===== config.mk =====
export PLATFORM = ihp-sg13g2
export DESIGN_NAME = traffic_intersection_ctrl
export DESIGN_NICKNAME = d
export VERILOG_FILES = /design/src/rtl/traffic_intersection_ctrl.sv
export SDC_FILE = /design/constraint.sdc
export NUM_CORES = 1
export LEC_CHECK = 0
export CAP_MARGIN = 30
export CORE_AREA = 18 18 81 84
export DETAILED_ROUTE_END_ITERATION = 10
export DIE_AREA = 0 0 99 102
export DONT_BUFFER_PORTS = 1
export HOLD_SLACK_MARGIN = 0.12
export PLACE_DENSITY = 0.54
export SYNTH_ARGS = -nofsm -noshare
export SYNTH_HDL_FRONTEND = slang
export SYNTH_SLANG_ARGS = --single-unit

===== constraint.sdc =====
create_clock -name clk -period 1.49 [get_ports clk]
set_input_delay 0.298 -clock clk [delete_from_list [all_inputs] [get_ports clk]]
set_output_delay 0.298 -clock clk [all_outputs]
set_load 0.01 [all_outputs]

===== src/rtl/traffic_intersection_ctrl.sv =====
// -----------------------------------------------------------------------------
// traffic_intersection_ctrl
//
// Timed phase sequencer for a two-road intersection (main road, side road,
// pedestrian crossing). The main road rests in green; the side road and the
// pedestrian crossing are served on request. An all-red clearance always
// separates the two roads. A flash (fault) mode overrides normal sequencing.
//
// Lamp heads are one-hot: RED=3'b001, GREEN=3'b010, YELLOW=3'b100, and
// 3'b000 is dark. Dark only appears in flash mode.
//
// Ports
//   clk         rising-edge clock
//   rst         synchronous, active-high reset (wins over flash and requests)
//   side_req    side-road vehicle sensor, level
//   ped_req     pedestrian button; any high cycle is latched
//   flash       fault/flash mode request, level
//   main_light  main-road lamp (one-hot)
//   side_light  side-road lamp (one-hot)
//   walk        pedestrian walk lamp
//   phase       current state code: MG=0 MY=1 AR1=2 SG=3 SY=4 AR2=5 WALK=6 FLASH=7
//
// All outputs are a pure decode of the registered state, so they change on
// the same edge as the state.
// -----------------------------------------------------------------------------
module traffic_intersection_ctrl #(
  parameter int CW         = 4,
  parameter int MAIN_MIN   = 8,
  parameter int SIDE_GREEN = 5,
  parameter int YELLOW_T   = 2,
  parameter int ALLRED_T   = 1,
  parameter int WALK_T     = 4
) (
  input  logic       clk,
  input  logic       rst,
  input  logic       side_req,
  input  logic       ped_req,
  input  logic       flash,
  output logic [2:0] main_light,
  output logic [2:0] side_light,
  output logic       walk,
  output logic [2:0] phase
);

  typedef enum logic [2:0] {
    ST_MG    = 3'd0,
    ST_MY    = 3'd1,
    ST_AR1   = 3'd2,
    ST_SG    = 3'd3,
    ST_SY    = 3'd4,
    ST_AR2   = 3'd5,
    ST_WALK  = 3'd6,
    ST_FLASH = 3'd7
  } state_t;

  localparam logic [2:0] LAMP_DARK   = 3'b000;
  localparam logic [2:0] LAMP_RED    = 3'b001;
  localparam logic [2:0] LAMP_GREEN  = 3'b010;
  localparam logic [2:0] LAMP_YELLOW = 3'b100;

  // A state with duration d has expired when the timer reads d-1, so the
  // state is visible for exactly d cycles.
  localparam logic [CW-1:0] TIMER_MAX   = {CW{1'b1}};
  localparam logic [CW-1:0] MAIN_LAST   = CW'(MAIN_MIN - 1);
  localparam logic [CW-1:0] SIDE_LAST   = CW'(SIDE_GREEN - 1);
  localparam logic [CW-1:0] YELLOW_LAST = CW'(YELLOW_T - 1);
  localparam logic [CW-1:0] ALLRED_LAST = CW'(ALLRED_T - 1);
  localparam logic [CW-1:0] WALK_LAST   = CW'(WALK_T - 1);

  state_t        state_reg;
  state_t        state_next;
  logic [CW-1:0] timer_reg;
  logic          ped_pending_reg;
  logic          blink_reg;
  logic          walk_entry;

  // Next-state selection; flash is checked before any per-state rule.
  always_comb begin
    state_next = state_reg;
    if (flash) begin
      state_next = ST_FLASH;
    end else begin
      case (state_reg)
        ST_MG: begin
          // The timer saturates, so >= keeps the minimum-green test valid
          // however long the main road has rested.
          if (timer_reg >= MAIN_LAST && (side_req || ped_pending_reg))
            state_next = ST_MY;
        end
        ST_MY: begin
          if (timer_reg == YELLOW_LAST) state_next = ST_AR1;
        end
        ST_AR1: begin
          if (timer_reg == ALLRED_LAST)
            state_next = ped_pending_reg ? ST_WALK : ST_SG;
        end
        ST_WALK: begin
          if (timer_reg == WALK_LAST)
            state_next = side_req ? ST_SG : ST_AR2;
        end
        ST_SG: begin
          if (timer_reg == SIDE_LAST) state_next = ST_SY;
        end
        ST_SY: begin
          if (timer_reg == YELLOW_LAST) state_next = ST_AR2;
        end
        ST_AR2: begin
          if (timer_reg == ALLRED_LAST) state_next = ST_MG;
        end
        ST_FLASH: begin
          state_next = ST_AR2;
        end
        default: begin
          state_next = ST_AR2;
        end
      endcase
    end
  end

  assign walk_entry = (state_next == ST_WALK) && (state_reg != ST_WALK);

  always_ff @(posedge clk) begin
    if (rst) begin
      state_reg       <= ST_AR2;
      timer_reg       <= '0;
      ped_pending_reg <= 1'b0;
      blink_reg       <= 1'b0;
    end else begin
      state_reg <= state_next;

      if (state_next != state_reg)
        timer_reg <= '0;
      else if (timer_reg != TIMER_MAX)
        timer_reg <= timer_reg + CW'(1);

      // A press on the walk-entry edge wins over the clear, so that press
      // is served on a later cycle rather than lost.
      if (ped_req)
        ped_pending_reg <= 1'b1;
      else if (walk_entry)
        ped_pending_reg <= 1'b0;

      // Blink only runs while remaining in FLASH; it is 0 on entry and exit.
      if (state_reg == ST_FLASH && state_next == ST_FLASH)
        blink_reg <= ~blink_reg;
      else
        blink_reg <= 1'b0;
    end
  end

  // Moore output decode.
  always_comb begin
    main_light = LAMP_RED;
    side_light = LAMP_RED;
    walk       = 1'b0;
    case (state_reg)
      ST_MG: main_light = LAMP_GREEN;
      ST_MY: main_light = LAMP_YELLOW;
      ST_SG: side_light = LAMP_GREEN;
      ST_SY: side_light = LAMP_YELLOW;
      ST_WALK: walk = 1'b1;
      ST_FLASH: begin
        main_light = blink_reg ? LAMP_DARK : LAMP_YELLOW;
        side_light = blink_reg ? LAMP_DARK : LAMP_RED;
      end
      default: begin
        main_light = LAMP_RED;
        side_light = LAMP_RED;
      end
    endcase
  end

  assign phase = state_reg;

endmodule


Word-level counts from Yosys, hierarchy flattened
Cells that the tools add are included.
{"block": "totals", "ramBits": 0, "mem_count": 0, "regBits": 9, "inputBits": 5, "out_inout_bits": 10, "rom_bits": 0, "latchBits": 0, "word_cells": 50}
{"block": "classes", "bitwise_logic": 2, "n_reduce_logical": 9, "div": 0, "addsub": 1, "multipliers": 0, "magnitude_cmp": 1, "n_eq_ne": 15, "mux": 18, "shifts": 0}
{"operator": "two-way mux 3 bit", "n": 11}
{"operator": "case mux 3 bit (8 select lines)", "n": 1}
{"operator": "== test 3 bit (second input constant)", "n": 6}
{"operator": "case mux 3 bit (3 select lines)", "n": 2}
{"operator": "== test 3 x 2 -> 1 bit (second input constant)", "n": 2}
{"operator": "adder 4 x 1 -> 4 bit (second input constant)", "n": 1}
{"operator": "== test 4 x 1 -> 1 bit (second input constant)", "n": 1}
{"operator": "== test 4 x 2 -> 1 bit (second input constant)", "n": 1}
{"operator": "== test 4 x 3 -> 1 bit (second input constant)", "n": 1}
{"operator": ">= comparator 4 x 3 -> 1 bit (second input constant)", "n": 1}
{"operator": "zero test 4 bit", "n": 1}
{"operator": "two-way mux 1 bit", "n": 4}
{"operator": "inequality test 4 bit (second input constant)", "n": 1}
{"operator": "OR reduction 2 bit", "n": 2}
{"operator": "== test 3 x 1 -> 1 bit (second input constant)", "n": 1}
{"operator": "logical AND 1 bit", "n": 3}
{"operator": "zero test 3 bit", "n": 1}
{"operator": "inequality test 3 bit", "n": 1}
{"operator": "inequality test 3 bit (second input constant)", "n": 1}
{"operator": "NOT 1 bit", "n": 2}
{"operator": "nonzero test 2 bit", "n": 1}
{"operator": "logical OR 1 bit", "n": 1}

Longest topological paths before layout
Gate-level depths: netlist of run 1.
{"block": "depth", "ltp_word": 9, "ltp_mapped": 8, "depth_no_buf": 7}

Worst setup path after synthesis of run 1
OpenSTA, ideal clock, no wires.
{"block": "synth_timing", "kind": "register to register", "start": "reg timer_reg[1]", "end": "reg timer_reg[0]", "stages_incl_launch_ff": 8, "period_less_slack_ns": 1.238, "t_required_ns": 1.351, "setup_slack_ns": 0.252, "t_arrival_ns": 1.099, "setup_time_ns": 0.139, "cell_sequence": "dfrbpq_1 -> buf_8 -> or4_1 -> nor2b_1 -> a221oi_1 -> mux2_1 -> o21ai_1 -> nor4_1"}
{"block": "synth_via", "elab_chain_cells": 7, "word_cells_on_any_way": 18, "classes_between": "order compare: 1; eq/ne: 5; mux: 9; reduce/logical: 3"}
{"element": "start, declared", "line_no": "72", "rtl": "logic [CW-1:0] timer_reg;"}
{"element": "start signal, assigned", "line_no": "134", "rtl": "timer_reg <= timer_reg + CW'(1);"}
{"element": ">= comparator 4 x 3 -> 1 bit", "line_no": "87", "rtl": "if (timer_reg >= MAIN_LAST && (side_req || ped_pending_reg))"}
{"element": "logical AND 1 bit", "line_no": "87"}
{"element": "two-way mux 3 bit", "line_no": "87"}
{"element": "case mux 3 bit (8 select lines)", "line_no": "83", "rtl": "case (state_reg)"}
{"element": "two-way mux 3 bit", "line_no": "80", "rtl": "if (flash) begin"}
{"element": "inequality test 3 bit", "line_no": "131", "rtl": "if (state_next != state_reg)"}
{"element": "OR reduction 2 bit (no source line)"}
Parallel ways exist; a longest one is shown, timed or not.
A chain may end at the register's enable or synchronous reset.

Worst setup path after layout of run 1
{"block": "layout_timing", "start": "reg timer_reg[0]", "end": "reg timer_reg[2]"}
Same word-level chain as after synthesis.

==> results of run 1 <==
## through the flow
stage | instances | utilization | instance area, sq um | total power [mW]
after floorplan | 116 | - | 1448 | 0.4525
after CTS | 125 | 0.3670 | 1471 | 0.5725
after global placement | 121 | 0.3588 | 1439 | 0.4767
after detailed placement | 121 | 0.3588 | 1439 | 0.4765
after global routing | 128 | 0.3724 | 1493 | 0.6043
final | 128 | 0.3724 | 1493 | 0.5734
## worst max-delay path, cell delays in order, from the launching register on
cell and delay (ns):
dfrbpq_1 0.26, nor2b_1 0.24, a21o_1 0.16, a221oi_1 0.10, mux2_1 0.17, o21ai_1 0.10, nor4_1 0.16
## cell usage in the layout (no fill, tap or decap)
master    synthesis  final
a21oi_1           4      4
buf_2             3      3
nor3_1            5      5
inv_1             9     10
a221oi_1          2      2
or3_1             1      1
tiehi             1      9
nor2b_1           5      5
mux2_1            2      2
buf_1             1     15
nor2_1            8      8
or4_1             1      1
nand2b_1          2      2
nand3_1           7      7
and3_1            2      2
nand3b_1          1      1
nor4_1            9      9
a22oi_1           1      1
o21ai_1          10     10
and2_1            5      5
nand2_1          10     10
a21o_1            5      5
or2_1             2      2
dfrbpq_1          9      9
## area by class of cell
type                       instances  area share
tie                                9     0.04374
timing repair buffer              15     0.07290
inverter                           9     0.03281
clock inverter                     1    0.003645
sequential                         9      0.2953
multi-input combinational         82      0.5334
clock buffer                       3     0.01823
## worst max-delay path by stage
stage / start / endpoint / depth (start not counted)
finish: timer_reg[0] / timer_reg[2] / 6
global route: timer_reg[0] / timer_reg[2] / 6
CTS: timer_reg[1] / timer_reg[2] / 6
detailed placement: timer_reg[3] / timer_reg[2] / 6
global placement: timer_reg[1] / ped_pending_reg / 7
floorplan: timer_reg[1] / timer_reg[0] / 7
## logic make-up after synthesis
kind of cell | share of synthesized area
AND/OR/NAND/NOR | 0.3812
other | 0.005222
buffers and inverters | 0.1044
AO/OA/AOI/OAI | 0.1658
flip-flops | 0.3172
multiplexers | 0.02611
## synth_stat cells
cell type	number
a21o_1	5
a21oi_1	4
a221oi_1	2
a22oi_1	1
and2_1	5
and3_1	2
buf_1	1
buf_2	3
buf_4	1
buf_8	2
dfrbpq_1	9
inv_1	9
mux2_1	2
nand2_1	10
nand2b_1	2
nand3_1	7
nand3b_1	1
nor2_1	8
nor2b_1	5
nor3_1	5
nor4_1	9
o21ai_1	10
or2_1	2
or3_1	1
or4_1	1
tiehi	1
## power breakdown
group	switching [mW]	total [mW]	internal (mW)
sequential	0.0140	0.351	0.337
clock	0.0555	0.0978	0.0421
combinational	0.0745	0.125	0.0505
## timing repair
item | 4_1_cts | 5_1_grt
hold buffers | 0 | 0
endpoints found under the hold margin | 0 | 0
endpoints found under the setup margin | 0 | 2
setup buffers | 0 | 3
gates resized for setup | 0 | 0
## layer usage
metal,vias to the layer above,GRT usage,routed length (um),part of all wire
Metal4,0,0.0004701,134,0.046
Metal2,353,0.1058,1460,0.50
Metal5,-,0,0,0
Metal1,416,-,-,-
Metal3,29,0.07358,1319,0.45
==> results.env, run 1 <==
STATUS='finished clean'
CAP_VIOL_MAX_COUNT=0
HOLDWS_NS=0.1856
GRT_FIRST_PASS_WIRELENGTH_MM=4.816
FIRST_GLOBAL_VIAS=790
CRITPATHMAXFANOUT=8
GRT_OVERFLOW=0
WORST-R2R-CELL-COUNT=6
AREAGROWTHSYNTHTOFINISH_PCT=7.441
HTREE_NUM_LEVELS=1
WIRE_PER_INST_UM=22.76
VIAS_PER_CELL=6.234
REPORT.FINAL.HOLD_VIOL_COUNT=0
DRC=0
FIRSTDRTPASSITERS=4
POWER_DENSITY_nW_PER_UM2=384.0
CTS_TREE='done'
FLOORPLAN.IO_PINS=15
SYNTH.CELL_AREA_SQ_UM=1390
FILLCELLCOUNT=273
IO_BUFFER_COUNT=0
HIGHEST_CLOCK_RATE_GHz=0.7517
REGTOREGSETUPSLACK_NS=0.16
YS_TOP_CELLS_BY_AREA='dfrbpq_1, nor4_1, o21ai_1'
SYNTH_SEQ_CELLS=9
WORST_SETUP_HOLD_PATH_CLK_SLEW_NS=0.06
MAXIMUM_NUMBER_OF_PINS_ON_ONE_NET_BEFORE_GLOBAL_ROUTE_REPAIR=9
WORST_FLOP_TO_FLOP_PATH_ENDPOINT='timer_reg[2]'
POST-PLACE-WS_NS=0.1532
FP.DIEH_UM=102
HOLD_PATH_END='ped_pending_reg'
CLK_LATENCY_NS=0.16
DIE_WIDTH_UM=99
CORE_REGION_AREA_SQ_UM=4010
TIMING.SLEW.HEADROOM=0.9114
POST_ROUTE_CELLS_DRIVE_ABOVE_1_SHARE=0.02344
CTS_MADE_BUFFERS=3
SETUP_REPAIR_AFTER_GLOBAL_ROUTING_MISSED_ITS_MARGIN='no'
TIMING.CRITICAL_PATH.ARRIVAL_NS=1.35
SYNTH-WARNING-COUNT=1
NETLIST.TOP_CELL.BY_AREA='dfrbpq_1'
SYNTH_TOP_AREA_FRAC=0.3172
LARGEST_REGISTER_FF_COUNT=4
CP_DATA_REQUIRED_TIME_NS=1.51
CTSLONGESTPATHBUFFERS=2
CRITICALPATHCATEGORY='flip-flop to flip-flop'
WORST_SLACK_NS=0.1597
TIMING.FINAL.MAX_SLEW_VIOLATIONS=0
TAP_CELLS=0
FIN_NETS=134
NUMBER_OF_MAX_FANOUT_VIOLATIONS_IN_THE_FINAL_REPORT=0
POSTROUTEWIRELENGTH_MM=2.913
FINAL_ANTENNA_NET_COUNT=0
INITIAL_CORE_UTIL=0.3466
DIODES=0
FINALSETUPTNS_NS=0
ROW_COUNT=17
MIN-DELAY-START='rst'
CLOCK-ROOT-BUFFER='buf_2'
DP.FINAL_HPWL_MM=2.413
SETUP.WORST_PATH.START_CLASS='flip-flop'
DRT-INITIAL-DRC-COUNT=122
AVGSYNTHCELLAREA_SQ_UM=12.87
CLOCK_SINK_COUNT=9
TIMING.FINAL.CRIT_SHARE=0.8928
WORSTMARGINPINSLEW_NS=0.2222
YOSYSSEQAREASHARE=0.3172
SYNTH_CELLS=108
DIE_AREA_SQ_UM=10100
MULTI_INPUT_COMB_AREA_SQ_UM=796.5
WORST_SETUP_PATH_END_KIND='flip-flop'
SEQUENTIAL_CELL_AREA_SQ_UM=440.9
GP_ROUTABILITY_CONGESTION=0.4925
TIMING.FINAL.CRIT_PERIOD_NS=1.330
CELL_COUNT_OF_THE_WORST_HOLD_PATH=1
TIMING.HOLD.WORST.CLASS='primary input to flip-flop'
ANTENNA_VIOLATIONS_BEFORE_REPAIR=0
NUMBER_OF_DISTINCT_LIBRARY_CELLS_AFTER_SYNTHESIS=26
FINAL.SETUP_SKEW_NS=0.001046
P_LEAK_nW=159.4
FINALSETUPVIOLCOUNT=0
ROUTE.VIAS.TOTAL=798
VDD_IR_DROP_MAX_uV=2152
R2R-START='timer_reg[0]'
GLOBALROUTETOTALUTIL=0.04422
Power figures use the tool's default switching activity.
==> run 2: changes to the inputs <==
- MAX_ROUTING_LAYER: not set -> Metal4
==> results.env, run 2 (synthesis results as in run 1) <==
SETUP_REPAIR_AFTER_GLOBAL_ROUTING_MISSED_ITS_MARGIN='no'
CLOCK-ROOT-BUFFER='buf_2'
TIMING.HOLD.WORST.CLASS='primary input to flip-flop'
FINALSETUPTNS_NS=0  # unchanged
POST_ROUTE_CELLS_DRIVE_ABOVE_1_SHARE=0.02344  # unchanged
DIE_AREA_SQ_UM=10100  # unchanged
TIMING.CRITICAL_PATH.SLOWEST_STAGE_CELL='dfrbpq_1'
LAYOUT.CELLS.MOST_COMMON='buf_1'
TIMING.FINAL.CRIT_SHARE=0.9025  # +0.009661
FINAL_ANTENNA_NET_COUNT=0  # unchanged
NETSWITCHINGPOWER_mW=0.1456  # +1.0%
GLOBALROUTETOTALUTIL=0.06076  # +0.01654
CRITPATHMAXFANOUT=8  # unchanged
DIE_WIDTH_UM=99  # unchanged
FINAL.SETUP_SKEW_NS=0.001185  # +0.0001395 ns
FIRSTDRTPASSITERS=4  # unchanged
TIMING.SLEW.HEADROOM=0.9101  # -0.001311
CRITICAL_PATH.TOP_DELAY_FAMILY='simple AND/OR/NAND/NOR gates'
WORSTPATHBUFFERINVERTERCOUNT=0  # unchanged
SEQPWRFRAC=0.610  # about the same
TIMING.FINAL.MAX_SLEW_VIOLATIONS=0  # unchanged
DRC=0  # unchanged
FP.DIEH_UM=102  # unchanged
GRT_OVERFLOW=0  # unchanged
WORSTMARGINPINSLEW_NS=0.2255  # +0.003287 ns
FLOORPLAN.IO_PINS=15  # unchanged
CORE_REGION_AREA_SQ_UM=4010  # unchanged
TIMING.CRITICAL_PATH.ARRIVAL_NS=1.37  # +0.02 ns
LARGEST_REGISTER_FF_COUNT=4  # unchanged
CLOCK_POWER_SHARE=0.170  # about the same
WIRE_PER_INST_UM=22.82  # +0.27%
DP.FINAL_HPWL_MM=2.413  # unchanged
ROUTE.VIAS.TOTAL=810  # +1.5%
STATUS='finished clean'
POST-PLACE-WS_NS=0.1532  # unchanged
CRITICAL_PATH.MAX_STAGE_DELAY_NS=0.26  # about the same
ROUTED-WL-METAL4_UM=96  # -28%
HOLDWS_NS=0.1852  # -0.0003930 ns
POSTROUTEWIRELENGTH_MM=2.921  # +0.27%
AREAGROWTHSYNTHTOFINISH_PCT=7.441  # unchanged
CRITICALPATHCATEGORY='flip-flop to flip-flop'
REPORT.FINAL.HOLD_VIOL_COUNT=0  # unchanged
FIN_NETS=134  # unchanged
GP_ROUTABILITY_CONGESTION=0.6107  # +24%
POWER.TOTAL_mW=0.5749  # +0.26%
HIGHEST_CLOCK_RATE_GHz=0.7437  # -1.1%
NUMBER_OF_MAX_FANOUT_VIOLATIONS_IN_THE_FINAL_REPORT=0  # unchanged
WORST_SETUP_HOLD_PATH_CLK_SLEW_NS=0.06  # about the same
CTSLONGESTPATHBUFFERS=2  # unchanged
ANTENNA_VIOLATIONS_BEFORE_REPAIR=0  # unchanged
CTS_MADE_BUFFERS=3  # unchanged
GRT_FIRST_PASS_WIRELENGTH_MM=4.802  # -0.29%
DRT-INITIAL-DRC-COUNT=118  # -3.3%
CTS_TREE='done'
HTREE_NUM_LEVELS=1  # unchanged
ROUTE.LAYER.METAL2.WL_MM=1.473  # +0.89%
WORSTPATHCELLLIST='nor2b_1 > a21o_1 > a221oi_1 > mux2_1 > o21ai_1 > nor4_1'
TAP_CELLS=0  # unchanged
DIODES=0  # unchanged
TIMING.FINAL.CRIT_PERIOD_NS=1.345  # +0.01439 ns
P_LEAK_nW=159.4  # unchanged
SETUP.WORST_PATH.START_CLASS='flip-flop'
MAXIMUM_NUMBER_OF_PINS_ON_ONE_NET_BEFORE_GLOBAL_ROUTE_REPAIR=9  # unchanged
VIAS_PER_CELL=6.328  # +1.5%
FIRST_GLOBAL_VIAS=797  # +0.89%
REGTOREGSETUPSLACK_NS=0.15  # about the same
COMB_POWER_SHARE=0.220  # +0.002
VDD_IR_DROP_MAX_uV=2169  # +0.80%
FINISH.UTILIZATION=0.3724  # unchanged
CLOCK_SINK_COUNT=9  # unchanged
IO_BUFFER_COUNT=0  # unchanged
INITIAL_CORE_UTIL=0.3466  # unchanged
P_INT_mW=0.4292  # unchanged
POWER_DENSITY_nW_PER_UM2=385.0  # +0.26%
POWER_SWITCHING_SHARE=0.2532  # +0.001952
FINALSETUPVIOLCOUNT=0  # unchanged
COMMONEST_CELLS_AFTER_ROUTING_FILL_AND_TAPS_ASIDE='buf_1, nand2_1, inv_1, o21ai_1'
WORST_SLACK_NS=0.1453  # -0.01439 ns
CLK_LATENCY_NS=0.16  # about the same
CP_DATA_REQUIRED_TIME_NS=1.51  # about the same
WORST_SETUP_PATH_END_KIND='flip-flop'
ROW_COUNT=17  # unchanged
METAL3_WIRELENGTH_MM=1.351  # +2.4%
CAP_VIOL_MAX_COUNT=0  # unchanged
FILLCELLCOUNT=273  # unchanged
run 2: routing by layer:
| layer | share of wire | vias up | GRT usage |
|---|---|---|---|
| Metal1 | - | 416 | - |
| Metal2 | 0.50 | 368 | 0.1048 |
| Metal3 | 0.46 | 26 | 0.07358 |
| Metal4 | 0.033 | 0 | 0.0004701 |
| Metal5 | 0 | - | - |
run 2: layout make-up:
cell class / count / area, sq um / share of cell area
multi-input combinational: 82 / 796.5 / 0.5334
sequential: 9 / 440.9 / 0.2953
timing repair buffer: 15 / 108.9 / 0.07290
tie: 9 / 65.32 / 0.04374
inverter: 9 / 48.99 / 0.03281
clock buffer: 3 / 27.22 / 0.01823
clock inverter: 1 / 5.443 / 0.003645
run 2: per-stage QoR:
stage	std cells	cell area, sq um
finish	128	1493
detailed placement	121	1439
global placement	121	1439
CTS	125	1471
floorplan	116	1448
global route	128	1493
run 2: final timing paths:
kind	from	end	cells after the start
worst min-delay path	rst	ped_pending_reg	1
worst max register to register	timer_reg[0]	timer_reg[2]	6
worst min register to register	blink_reg	blink_reg	1
worst max-delay path	timer_reg[0]	timer_reg[2]	6
run 2: power by group through the flow:
stage | combinational, mW | clock (mW) | sequential (mW)
after floorplan | 0.102 | 0 | 0.351
after global placement | 0.121 | 0 | 0.356
after detailed placement | 0.120 | 0 | 0.357
after CTS | 0.120 | 0.101 | 0.351
after global routing | 0.142 | 0.110 | 0.352
final | 0.126 | 0.0979 | 0.351
run 2: timing repair:
action,CTS,global route
hold buffers,0,0
endpoints found under the setup margin,0,2
gates resized for setup,0,0
setup buffers,0,3
